This design was run with a modified .lib file in place of the original IHP SG13G2 PDK's. Gate delays, capacitances and power were changed (see the excerpt below), so these are not the results of the original IHP SG13G2. The PDK's .lef, .gds and wire RC files are unchanged.

`config.mk`:
```
export PLATFORM = ihp-sg13g2
export DESIGN_NAME = cache_flush_sm
export DESIGN_NICKNAME = d
export VERILOG_FILES = /design/src/rtl/cache_flush_sm.sv
export SDC_FILE = /design/constraint.sdc
export NUM_CORES = 1
export LEC_CHECK = 0
export ABC_AREA = 1
export ABC_CLOCK_PERIOD_IN_PS = 4300
export BUFFER_PORTS_ARGS = -buffer_cell sg13g2_buf_2
export CAP_MARGIN = 10
export CORE_AREA = 20 20 88 91
export CTS_CLUSTER_SIZE = 8
export DETAILED_ROUTE_END_ITERATION = 12
export DIE_AREA = 0 0 108 111
export GPL_ROUTABILITY_DRIVEN = 0
export GPL_TIMING_DRIVEN = 1
export LIB_FILES = /design/modified/sg13g2_stdcell_typ_1p20V_25C.lib
export PLACE_DENSITY = 0.81
export SLEW_MARGIN = 20
export SYNTH_ARGS = -nofsm -noshare
export SYNTH_HDL_FRONTEND = slang
export SYNTH_SLANG_ARGS = --single-unit
```
`constraint.sdc`:
```
create_clock -name clk_i -period 4.3 [get_ports clk_i]
set_clock_uncertainty 0.2 [all_clocks]
set_input_delay 1.075 -clock clk_i [delete_from_list [all_inputs] [get_ports clk_i]]
set_output_delay 1.075 -clock clk_i [all_outputs]
set_load 0.02 [all_outputs]
```
`src/rtl/cache_flush_sm.sv`:
```
// Initialise/flush sequencer for the cache valid/state matrix. Sweeps all sets after reset,
// then services flush requests over a set range and way mask, one set per cycle.
module cache_flush_sm #(
    parameter int unsigned                  SET_AMOUNT   = 64,
    parameter int unsigned                  SET_BITS     = $clog2(SET_AMOUNT),
    parameter int unsigned                  WAYS         = 4,
    parameter int unsigned                  MATRIX_WIDTH = 8,
    parameter logic [MATRIX_WIDTH-1:0]      INIT_VALUE   = '1
) (
    input  logic                    clk_i,
    input  logic                    rstn_i,
    input  logic                    flush_req_i,
    input  logic                    flush_all_i,
    input  logic [SET_BITS-1:0]     flush_first_i,
    input  logic [SET_BITS-1:0]     flush_last_i,
    input  logic [WAYS-1:0]         flush_way_i,
    output logic                    flush_gnt_o,
    output logic                    ready_o,
    output logic                    done_o,
    output logic                    err_o,
    output logic                    sel_o,
    output logic                    we_o,
    output logic [WAYS-1:0]         way_we_o,
    output logic [SET_BITS-1:0]     addr_o,
    output logic [MATRIX_WIDTH-1:0] vect_o
);

    localparam logic [SET_BITS:0]   SetAmt = (SET_BITS + 1)'(SET_AMOUNT);
    localparam logic [SET_BITS-1:0] SetMax = SET_BITS'(SET_AMOUNT - 1);

    typedef enum logic [1:0] {StInit, StIdle, StSweep} state_e;

    state_e              state_q, state_d;
    logic [SET_BITS-1:0] cnt_q, cnt_d;
    logic [SET_BITS-1:0] last_q, last_d;
    logic [WAYS-1:0]     way_q, way_d;
    logic                done_q, done_d;
    logic                err_q, err_d;

    logic [SET_BITS-1:0] req_first;
    logic [SET_BITS-1:0] req_last;
    logic                req_valid;

    // Effective range of the incoming request; bounds are checked against SET_AMOUNT
    // so non-power-of-two set counts reject addresses past the last real set.
    always_comb begin
        req_first = flush_all_i ? '0 : flush_first_i;
        req_last  = flush_all_i ? SetMax : flush_last_i;
        req_valid = (req_first <= req_last)
                  && ({1'b0, req_first} < SetAmt)
                  && ({1'b0, req_last} < SetAmt)
                  && (|flush_way_i);
    end

    always_ff @(posedge clk_i) begin
        if (!rstn_i) begin
            state_q <= StInit;
            cnt_q   <= '0;
            last_q  <= '0;
            way_q   <= '1;
            done_q  <= 1'b0;
            err_q   <= 1'b0;
        end else begin
            state_q <= state_d;
            cnt_q   <= cnt_d;
            last_q  <= last_d;
            way_q   <= way_d;
            done_q  <= done_d;
            err_q   <= err_d;
        end
    end

    always_comb begin
        state_d = state_q;
        cnt_d   = cnt_q;
        last_d  = last_q;
        way_d   = way_q;
        done_d  = 1'b0;
        err_d   = 1'b0;
        case (state_q)
            StInit: begin
                if (cnt_q == SetMax) begin
                    state_d = StIdle;
                    done_d  = 1'b1;
                end else begin
                    cnt_d = cnt_q + SET_BITS'(1);
                end
            end
            StIdle: begin
                if (flush_req_i) begin
                    last_d = req_last;
                    way_d  = flush_way_i;
                    if (req_valid) begin
                        state_d = StSweep;
                        cnt_d   = req_first;
                    end else begin
                        done_d = 1'b1;
                        err_d  = 1'b1;
                    end
                end
            end
            StSweep: begin
                // Equality stop keeps the counter from ever wrapping past the last set.
                if (cnt_q == last_q) begin
                    state_d = StIdle;
                    done_d  = 1'b1;
                end else begin
                    cnt_d = cnt_q + SET_BITS'(1);
                end
            end
            default: begin
                state_d = StInit;
                cnt_d   = '0;
            end
        endcase
    end

    always_comb begin
        ready_o     = (state_q == StIdle);
        flush_gnt_o = (state_q == StIdle) && flush_req_i;
        we_o        = (state_q != StIdle);
        sel_o       = we_o;
        way_we_o    = we_o ? way_q : '0;
        addr_o      = cnt_q;
        vect_o      = INIT_VALUE;
        done_o      = done_q;
        err_o       = err_q;
    end

endmodule

```
`ihp-sg13g2_excerpts/config.mk`:
```
# From ihp-sg13g2/config.mk (excerpt)
# The design's config.mk overrides what is set with ?=.
export DONT_USE_CELLS += \
sg13g2_lgcp_1 \
sg13g2_sighold \
sg13g2_slgcp_1 \
sg13g2_dfrbp_2
export IO_PLACER_V ?= Metal2
export IO_PLACER_H ?= Metal3
export CORE_MARGIN ?= 17.5
export PLACE_DENSITY ?= 0.65
export MIN_ROUTING_LAYER    ?= Metal2
export MAX_ROUTING_LAYER    ?= Metal5
```
`ihp-sg13g2_excerpts/tech.lef`:
```
# From ihp-sg13g2/lef/sg13g2_tech.lef (excerpt)
LAYER Metal2
  TYPE ROUTING ;
  DIRECTION VERTICAL ;
  PITCH 0.48 ;
  WIDTH 0.20 ;
END Metal2
LAYER Metal3
  TYPE ROUTING ;
  DIRECTION HORIZONTAL ;
  PITCH 0.42 ;
  WIDTH 0.20 ;
END Metal3
LAYER Metal4
  TYPE ROUTING ;
  DIRECTION VERTICAL ;
  PITCH 0.48 ;
  WIDTH 0.20 ;
END Metal4
LAYER Metal5
  TYPE ROUTING ;
  DIRECTION HORIZONTAL ;
  PITCH 0.42 ;
  WIDTH 0.20 ;
END Metal5
# From ihp-sg13g2/lef/sg13g2_stdcell.lef (excerpt)
SITE CoreSite
  CLASS CORE ;
  SIZE 0.48 BY 3.78 ;
END CoreSite
```
`ihp-sg13g2_excerpts/setRC.tcl`:
```
# From ihp-sg13g2/setRC.tcl (excerpt)
# Resistance in kohm and capacitance in pF, per um of wire. Final timing uses extracted values instead.
set_layer_rc -layer Metal2 -resistance 2.53519E-03 -capacitance 1.69121E-04
set_layer_rc -layer Metal3 -resistance 1.54329E-03 -capacitance 1.82832E-04
set_layer_rc -layer Metal4 -resistance 6.31424E-04 -capacitance 1.66454E-04
set_layer_rc -layer Metal5 -resistance 6.84051E-04 -capacitance 8.57431E-05
set_wire_rc -signal -resistance 2.07259E-03 -capacitance 1.73072E-04
set_wire_rc -clock -resistance 2.48603E-03 -capacitance 1.44812E-04
```
`ihp-sg13g2_excerpts/modified/cells.lib`:
```
/* modified .lib (not the original values) */
/* Excerpt of the modified library that the flow read. It holds, for a selection of cell families,
   the type with the most total area after synthesis. It also covers part of the worst setup path
   after layout. Some of that path's arcs have their delay table, with only the index points near
   the path's slews and loads. Further tables are examples, with their first few index points only.
   Everything else is left out. */
/* /design/modified/sg13g2_stdcell_typ_1p20V_25C.lib (modified) */
library (sg13g2_stdcell_typ_1p20V_25C) {
  delay_model : table_lookup;
  capacitive_load_unit (1,pf);
  leakage_power_unit : "1pW";
  time_unit : "1ns";
  voltage_unit : "1V";
  input_threshold_pct_fall : 50;
  input_threshold_pct_rise : 50;
  nom_voltage : 1.2;
  output_threshold_pct_fall : 50;
  output_threshold_pct_rise : 50;
  slew_lower_threshold_pct_fall : 20;
  slew_lower_threshold_pct_rise : 20;
  slew_upper_threshold_pct_fall : 80;
  slew_upper_threshold_pct_rise : 80;
  power_lut_template (POWER_7x7ds1) {
    variable_1 : input_transition_time;
    variable_2 : total_output_net_capacitance;
  }
  lu_table_template (TIMING_DELAY_7x7ds1) {
    variable_1 : input_net_transition;
    variable_2 : total_output_net_capacitance;
  }
  power_lut_template (passive_POWER_7x1ds1) {
    variable_1 : input_transition_time;
  }
  cell (sg13g2_a21oi_1) {
    area : 9.072;
    cell_leakage_power : 183.163;
    pin (Y) {
      direction : "output";
      function : "!((A1*A2)+B1)";
      max_capacitance : 0.3;
      timing () {
        related_pin : "A1";
        timing_sense : negative_unate;
        timing_type : combinational;
        cell_rise (TIMING_DELAY_7x7ds1) {
          index_1 ("0.0186, 0.0966");
          index_2 ("0.001, 0.0234");
          values ( \
            "0.0464411, 0.176916", \
            "0.0719213, 0.20905" \
          );
        }
      }
    }
    pin (A1) {
      direction : "input";
      capacitance : 0.00298378;
    }
    pin (A2) {
      direction : "input";
      capacitance : 0.003019;
    }
    pin (B1) {
      direction : "input";
      capacitance : 0.00284951;
    }
  }
  cell (sg13g2_buf_1) {
    area : 7.2576;
    cell_leakage_power : 209.602;
    pin (X) {
      direction : "output";
      function : "A";
      max_capacitance : 0.3;
    }
    pin (A) {
      direction : "input";
      capacitance : 0.00181071;
    }
  }
  cell (sg13g2_buf_2) {
    area : 9.072;
    pin (X) {
      direction : "output";
      function : "A";
      max_capacitance : 0.6;
      timing () {
        related_pin : "A";
        timing_sense : positive_unate;
        timing_type : combinational;
        cell_rise (TIMING_DELAY_7x7ds1) {
          index_1 ("0.0966, 0.174, 0.3294");
          index_2 ("0.001, 0.0468, 0.078");
          values ( \
            "0.139328, 0.245437, 0.310576", \
            "0.175422, 0.283739, 0.348977", \
            "0.22766, 0.342278, 0.406454" \
          );
        }
      }
    }
    pin (A) {
      direction : "input";
      capacitance : 0.00209541;
    }
  }
  cell (sg13g2_dfrbpq_1) {
    area : 48.9888;
    cell_leakage_power : 796.405;
    pin (Q) {
      direction : "output";
      function : "IQ";
      max_capacitance : 0.3;
      timing () {
        related_pin : "CLK";
        timing_sense : non_unate;
        timing_type : rising_edge;
        cell_rise (TIMING_DELAY_7x7ds1) {
          index_1 ("0.0186, 0.0966");
          index_2 ("0.001, 0.0234, 0.039, 0.0648");
          values ( \
            "0.151623, 0.214909, 0.256926, 0.32664", \
            "0.188067, 0.251911, 0.29404, 0.363407" \
          );
        }
      }
    }
    pin (CLK) {
      direction : "input";
      capacitance : 0.00218805;
      internal_power () {
        rise_power (passive_POWER_7x1ds1) {
          index_1 ("0.0186, 0.0966, 0.174");
          values ( \
            "0.00729089, 0.00703593, 0.00705335" \
          );
        }
      }
    }
    pin (D) {
      direction : "input";
      capacitance : 0.0011215;
    }
    pin (RESET_B) {
      direction : "input";
      capacitance : 0.00401846;
    }
    ff (IQ,IQN) {
      clear : "RESET_B'";
      clocked_on : "CLK";
      next_state : "D";
    }
  }
  cell (sg13g2_inv_1) {
    area : 5.4432;
    cell_leakage_power : 59.853;
    pin (Y) {
      direction : "output";
      function : "!(A)";
      max_capacitance : 0.3;
    }
    pin (A) {
      direction : "input";
      capacitance : 0.00326889;
    }
  }
  cell (sg13g2_inv_2) {
    area : 7.2576;
    pin (Y) {
      direction : "output";
      function : "!(A)";
      max_capacitance : 0.6;
      timing () {
        related_pin : "A";
        timing_sense : negative_unate;
        timing_type : combinational;
        cell_fall (TIMING_DELAY_7x7ds1) {
          index_1 ("0.0966, 0.174, 0.3294");
          index_2 ("0.001, 0.0468");
          values ( \
            "0.0564599, 0.193461", \
            "0.0708876, 0.249463", \
            "0.0889891, 0.333095" \
          );
        }
      }
    }
    pin (A) {
      direction : "input";
      capacitance : 0.00646936;
    }
  }
  cell (sg13g2_nand2_1) {
    area : 7.2576;
    cell_leakage_power : 118.619;
    pin (Y) {
      direction : "output";
      function : "!(A*B)";
      max_capacitance : 0.3;
      timing () {
        related_pin : "A";
        timing_sense : negative_unate;
        timing_type : combinational;
        cell_rise (TIMING_DELAY_7x7ds1) {
          index_1 ("0.0186, 0.0966");
          index_2 ("0.001, 0.0234");
          values ( \
            "0.036576, 0.139845", \
            "0.070366, 0.208516" \
          );
        }
      }
    }
    pin (A) {
      direction : "input";
      capacitance : 0.00239532;
    }
    pin (B) {
      direction : "input";
      capacitance : 0.00247184;
    }
  }
  cell (sg13g2_nor2_1) {
    area : 7.2576;
    cell_leakage_power : 131.019;
    pin (Y) {
      direction : "output";
      function : "!(A+B)";
      max_capacitance : 0.3;
      timing () {
        related_pin : "B";
        timing_sense : negative_unate;
        timing_type : combinational;
        cell_rise (TIMING_DELAY_7x7ds1) {
          index_1 ("0.0186, 0.0966");
          index_2 ("0.0234, 0.039");
          values ( \
            "0.204818, 0.314732", \
            "0.247889, 0.357925" \
          );
        }
      }
      internal_power () {
        related_pin : "B";
        rise_power (POWER_7x7ds1) {
          index_1 ("0.0186, 0.0966, 0.174");
          index_2 ("0.001, 0.0234, 0.039");
          values ( \
            "0.00143851, 0.00170757, 0.00170918", \
            "0.00138479, 0.00154445, 0.00156732", \
            "0.00148402, 0.00153021, 0.00154247" \
          );
        }
      }
    }
    pin (A) {
      direction : "input";
      capacitance : 0.00322312;
    }
    pin (B) {
      direction : "input";
      capacitance : 0.0030942;
    }
  }
  cell (sg13g2_o21ai_1) {
    area : 9.072;
    cell_leakage_power : 160.833;
    pin (Y) {
      direction : "output";
      function : "!((A1+A2)*B1)";
      max_capacitance : 0.3;
      timing () {
        related_pin : "A1";
        timing_sense : negative_unate;
        timing_type : combinational;
        cell_rise (TIMING_DELAY_7x7ds1) {
          index_1 ("0.0186, 0.0966, 0.174");
          index_2 ("0.001, 0.0234");
          values ( \
            "0.0842203, 0.28177", \
            "0.120139, 0.3226", \
            "0.143494, 0.357544" \
          );
        }
      }
      internal_power () {
        related_pin : "B1";
        rise_power (POWER_7x7ds1) {
          index_1 ("0.0186, 0.0966, 0.174");
          index_2 ("0.001, 0.0234, 0.039");
          values ( \
            "0.00182971, 0.00238457, 0.00237633", \
            "0.00166401, 0.00212956, 0.00217166", \
            "0.00182421, 0.00197327, 0.00212059" \
          );
        }
      }
    }
    pin (A1) {
      direction : "input";
      capacitance : 0.00337155;
    }
    pin (A2) {
      direction : "input";
      capacitance : 0.0033406;
    }
    pin (B1) {
      direction : "input";
      capacitance : 0.00320963;
    }
  }
  cell (sg13g2_or3_2) {
    area : 14.5152;
    cell_leakage_power : 219.797;
    pin (X) {
      direction : "output";
      function : "(A+B+C)";
      max_capacitance : 0.6;
      timing () {
        related_pin : "A";
        timing_sense : positive_unate;
        timing_type : combinational;
        cell_rise (TIMING_DELAY_7x7ds1) {
          index_1 ("0.0186, 0.0966");
          index_2 ("0.001, 0.0468, 0.078");
          values ( \
            "0.0692559, 0.137757, 0.178609", \
            "0.109968, 0.179126, 0.21986" \
          );
        }
      }
    }
    pin (A) {
      direction : "input";
      capacitance : 0.00284426;
    }
    pin (B) {
      direction : "input";
      capacitance : 0.00277369;
    }
    pin (C) {
      direction : "input";
      capacitance : 0.00263638;
    }
  }
  cell (sg13g2_tiehi) {
    area : 7.2576;
    cell_leakage_power : 56.3241;
    pin (L_HI) {
      direction : "output";
      function : "1";
    }
  }
  cell (sg13g2_xnor2_1) {
    area : 14.5152;
    cell_leakage_power : 323.313;
    pin (Y) {
      direction : "output";
      function : "!(A^B)";
      max_capacitance : 0.3;
      timing () {
        related_pin : "A";
        timing_sense : non_unate;
        timing_type : combinational;
        cell_rise (TIMING_DELAY_7x7ds1) {
          index_1 ("0.0186, 0.0966, 0.174");
          index_2 ("0.001, 0.0234, 0.039");
          values ( \
            "0.0603797, 0.206921, 0.306745", \
            "0.090951, 0.242627, 0.342856", \
            "0.109942, 0.273467, 0.374562" \
          );
        }
      }
    }
    pin (A) {
      direction : "input";
      capacitance : 0.00640884;
    }
    pin (B) {
      direction : "input";
      capacitance : 0.00580067;
    }
  }
}
```
Results with the modified .lib:
== After elaboration in Yosys (flattened, before gate mapping) ==
Index checks and enable logic that the tools add are counted.

* $add $sub $neg: 1
* Multiply operators: 0
* Div/mod/pow operators: 0
* $lt $le $gt $ge: 1
* Equal/unequal tests: 11
* Shifts and indexed selects: 0
* Mux-type cells: 18
* Bitwise gates (word level): 0
* Reduce and logical (&&, ||, !) cells: 8

{| class="wikitable"
|+ Operator list
! operator !! number
|-
| $mux 6 || 6
|-
| $pmux 6 s3 || 1
|-
| $ne 2x2->1 const B || 5
|-
| $mux 2 || 4
|-
| $reduce_and 4->1 || 2
|-
| $add 6x1->6 const B || 1
|-
| $eq 6x6->1 || 1
|-
| $eq 6x6->1 const B || 1
|-
| $le 6x6->1 || 1
|-
| $pmux 2 s3 || 1
|-
| $mux 1 || 4
|-
| $mux 4 || 1
|-
| $ne 2x1->1 const B || 2
|-
| $reduce_and 2->1 || 2
|-
| $reduce_or 4->1 || 1
|-
| $pmux 1 s3 || 1
|-
| $eq 2x1->1 const B || 1
|-
| $eq 2x2->1 const B || 1
|-
| $logic_and 1x1->1 || 2
|-
| $logic_not 2->1 || 1
|}

* Register bits after elaboration: 20
* Bits in latches: 0
* Bits in writable memories: 0
* Bits in read-only memories: 0
* Input port bits: 20
* Output and inout bits: 24
* Logic and storage cells: 45
* Memories: 0

== Logic depth before layout (Yosys ltp) ==
* Depth after elaboration: 6
* Mapped depth: 11
* Depth with buffers taken out: 10

== Worst setup path after synthesis ==
No wires, ideal clock.

* Path kind: input -> output
* Start point: input flush_req_i
* End point: output flush_gnt_o
* Data arrival time: 1.446 ns
* Required time: 3.025 ns
* Slack: 1.579 ns
* Cell stages on the path: 3
* Buffers on the path: 1
* Cell sequence: inv_1 nor2_2 buf_2

* Cells in the longest elaborated chain, start to end: 1

{| class="wikitable"
|+ Ends and longest elaborated chain
! element !! RTL line !! text
|-
| from (decl) || 12 || <nowiki>input logic flush_req_i,</nowiki>
|-
| $logic_and 1x1->1 || 120 || <nowiki>flush_gnt_o = (state_q == StIdle) && flush_req_i;</nowiki>
|-
| to (decl) || 17 || <nowiki>output logic flush_gnt_o,</nowiki>
|}

No other way between the ends.

== Final worst setup path ==
* Start point: register state_q[0]
* End point: output flush_gnt_o

* Cells in the longest elaborated chain, start to end: 2

{| class="wikitable"
|+ Ends and longest elaborated chain
! element !! RTL line !! text
|-
| from (decl) || 33 || <nowiki>state_e state_q, state_d;</nowiki>
|-
| from (signal assigned) || 57 || <nowiki>state_q <= StInit;</nowiki>
|-
| from (signal assigned) || 64 || <nowiki>state_q <= state_d;</nowiki>
|-
| $eq 2x1->1 || 120 ||
|-
| $logic_and 1x1->1 || 120 ||
|}

No other way between the ends.

== The excerpt's cells in the synthesized netlist ==
{| class="wikitable"
|+ Cells by type
! cell type !! number !! area (um^2)
|-
| dfrbpq_1 || 20 || 979.8
|-
| nor2_1 || 23 || 166.9
|-
| o21ai_1 || 17 || 154.2
|-
| a21oi_1 || 16 || 145.2
|-
| inv_1 || 21 || 114.3
|-
| buf_1 || 12 || 87.1
|-
| or3_2 || 5 || 72.6
|-
| xnor2_1 || 3 || 43.5
|-
| nand2_1 || 5 || 36.3
|-
| buf_2 || 2 || 18.1
|-
| inv_2 || 2 || 14.5
|-
| tiehi || 1 || 7.3
|-
| other types (18) || 46 || 573.0
|-
| all cells || 173 || 2,412.8
|}

== Slew, load and delay along the final worst setup path ==
With extracted wires. A load is pins plus wire; the timer also models wire resistance, so a delay can differ from the table's value at that load.

* Path kind: register -> output
* Launch clock arrival: 0.2842 ns

{| class="wikitable"
|+ Arcs
! cell type !! pins !! edge in and out !! wire delay to the input (ns) !! slew at the input (ns) !! fanout !! load capacitance (pF) !! arc delay (ns)
|-
| dfrbpq_1 || CLK to Q || rise to rise || 0.0000 || 0.0661 || 4 || 0.0239 || 0.2385
|-
| inv_2 || A to Y || rise to fall || 0.0003 || 0.0998 || 6 || 0.0234 || 0.1246
|-
| nor2_1 || B to Y || fall to rise || 0.0001 || 0.0929 || 7 || 0.0302 || 0.2938
|-
| inv_1 || A to Y || rise to fall || 0.0001 || 0.3171 || 4 || 0.0199 || 0.2928
|-
| nor2_2 || B to Y || fall to rise || 0.0001 || 0.2111 || 8 || 0.0342 || 0.2544
|-
| buf_2 || A to X || rise to rise || 0.0006 || 0.2197 || 1 || 0.0222 || 0.2417
|}

* Data arrival time: 1.7314 ns
* Required time: 3.0250 ns
* Slack: 1.2936 ns

Results with the modified .lib:
==> results.yml <==
run_status:
  status: "completed"
placed_design:
  dpl.hpwl_mm: 3.90
  numPortBuffers: 35
clocking:
  holdBufCountCts: 0
  cts-resized-gates: 0
  cts_sinks: 20
  postCtsSetupBuffers: 0
  root_buffer: "buf_2"
  tritoncts: "built"
  htreeDepth: 2
  clock_latency_ns: 0.29
  cts_made_buffers: 5
  cts_buffer_depth: 2
  clk_pin_slew_ns: 0.07
sta:
  min_period_ns: 3.01
  drv_slew: 0
  setup_viol: 0
  rsz0062_at_grt: "false"
  min_period_over_period: 0.699
  tightest_slew_ns: 0.317
  whs_ns: 0.145
  drv_fanout: 0
  fmax_mhz: 333
  final-hold-violation-count: 0
  tns_ns: 0
  relSlewSlack: 0.874
routing:
  routed_wl_mm: 4.74
  antenna_left: 0
  drc: 0
  via_per_inst: 5.24
  dr.pass1.iters: 4
  routedWlPerCell_um: 20.6
  vias: 1206
  drt_iter0_markers: 79
yosys:
  ys_seq_elements: 20
  yosysUniqueCellTypes: 30
  ys_top_cells_by_area: "dfrbpq_1 41%, nor2_1 6.9%, o21ai_1 6.4%, a21oi_1 6.0%, inv_1 4.7%"
  netlist.area_leader.share: 0.406
  avgSynthCellArea_um2: 13.9
  synth_top_cell_by_area: "dfrbpq_1"
  netlist_instances: 173
  yosysWarnings: 1
  syn_area_um2: 2410
  synth-seq-area-share: 0.406
setup_path:
  cp_max_fo: 8
  cp-start-kind: "register"
  setup.worst_path.end_class: "output pin"
  crit_arrival_ns: 1.73
  regToRegSetupSlack_ns: 2.07
  crit_type: "reg -> out"
  required_ns: 3.02
power:
  peakVddDrop_mv: 0.794
  clockPowerShare: 0.191
  cellPowerDensity_nw_per_um2: 84.4
  power_frac_seq: 0.685
  intPower_mw: 0.186
  switching_share: 0.225
  p_switching_mw: 0.0539
  combPwrFrac: 0.124
  power.leakage_nw: 137
floorplanning:
  core_um2: 4600
  pin_count: 44
  die_h_um: 111
  tap_cells: 0
  dieArea_um2: 12000
  row_count: 18
  initial_core_util: 0.524
  die_w_um: 108
run:
  cap_violations: 0
global_route:
  grt_pass1_vias: 1277
  grt_pass1_wl_mm: 7.57
  antenna_found_initial: 0
  gr-total-overflow: 0
  track_usage: 0.0578
  grt_max_degree: 9
finish:
  antenna_cells: 0
  fin_nets: 252
  drive_gt1_frac: 0.270
  syn2layout_area_growth_pct: 17.7
  nFillCells: 266
worst_hold_path:
  worstHoldPathType: "reg -> reg"
-- power by group through the flow --
stage	registers, mW	clock network, mW	logic (mW)
5_1_grt	0.164	0.0557	0.0335
2_1_floorplan	0.168	0	0.0200
4_1_cts	0.164	0.0487	0.0289
3_5_place_dp	0.168	0	0.0288
3_3_place_gp	0.168	0	0.0286
6_report	0.164	0.0458	0.0297
-- flip-flops by register name, indices dropped and copies added (netlist names) --
name	cells
last_q	6
state_q	2
done_o	1
err_o	1
addr_o	6
way_q	4
-- synth_stat cells --
library cell  number
nand2b_1           2
a21o_1             2
a21oi_1           16
nor3_1             5
xnor2_1            3
nand2_2            2
a22oi_1            9
buf_8              3
nor2_2             4
inv_1             21
buf_4              1
tiehi              1
or3_2              5
buf_2              2
inv_2              2
a221oi_1           2
inv_4              2
dfrbpq_1          20
nor2b_1            1
buf_1             12
nor4_1             1
a21oi_2            6
o21ai_1           17
nand4_1            1
nand2_1            5
nor3_2             1
xor2_1             2
or3_1              1
nor2_1            23
or2_1              1
-- metrics by stage --
step | instances | worst slack (ns) | power, mW | util | cell area (µm²)
4_1_cts | 230 | 1.22 | 0.242 | 0.617 | 2840
6_report | 230 | 1.29 | 0.240 | 0.617 | 2840
5_1_grt | 230 | 1.05 | 0.253 | 0.617 | 2840
3_3_place_gp | 225 | 1.30 | 0.196 | 0.607 | 2790
2_1_floorplan | 200 | 1.58 | 0.188 | - | 2610
3_5_place_dp | 225 | 1.20 | 0.197 | 0.607 | 2790
-- routing by layer --
layer,part of all wire,wire length (µm),GRT usage
Metal3,0.46,2180,0.0981
Metal5,0,0,0
Metal2,0.51,2440,0.138
Metal4,0.026,121,0.000822
-- cells in the final DEF, fill, tap and decap left out, types with 2 or more instances in the layout --
| cell | instances |
|---|---|
| buf_2 | 40 |
| tiehi | 28 |
| nor2_1 | 23 |
| inv_1 | 21 |
| dfrbpq_1 | 20 |
| o21ai_1 | 17 |
| a21oi_1 | 16 |
| a22oi_1 | 9 |
| buf_1 | 8 |
| a21oi_2 | 6 |
| nand2_1 | 5 |
| nor3_1 | 5 |
| or3_2 | 5 |
| nor2_2 | 4 |
| xnor2_1 | 3 |
| inv_2 | 2 |
| inv_4 | 2 |
| a221oi_1 | 2 |
| nand2b_1 | 2 |
| nand2_2 | 2 |
| a21o_1 | 2 |
| xor2_1 | 2 |
-- cells by family after synthesis --
logic type / after synthesis / synth area share
AOI/OAI and AO/OA: 52 / 0.223
xor gates and xnor gates: 5 / 0.0301
buffers and inverters: 43 / 0.141
DFF: 20 / 0.406
other: 1 / 0.00301
and+or+nand+nor: 52 / 0.196
-- path summary, 6_finish.rpt --
kind / start / endpoint / cells after the start
max reg2reg: state_q[0] / last_q[3] / 8
min: addr_o[3] / addr_o[3] / 2
max: state_q[0] / flush_gnt_o / 5
min reg2reg: addr_o[3] / addr_o[3] / 2
-- final cells by class --
class | count | area [µm²] | area share
Clock buffer | 5 | 45.4 | 0.0160
Multi-Input combinational cell | 109 | 1090 | 0.382
Inverter | 25 | 151 | 0.0530
Timing Repair Buffer | 43 | 376 | 0.132
Tie cell | 28 | 203 | 0.0716
Sequential cell | 20 | 980 | 0.345
-- worst max-delay path, stage by stage (launching register included) --
cell	delay, ns
dfrbpq_1	0.24
inv_2	0.12
nor2_1	0.29
inv_1	0.29
nor2_2	0.25
buf_2	0.24
Note: power is estimated with default switching activity, not from simulation.
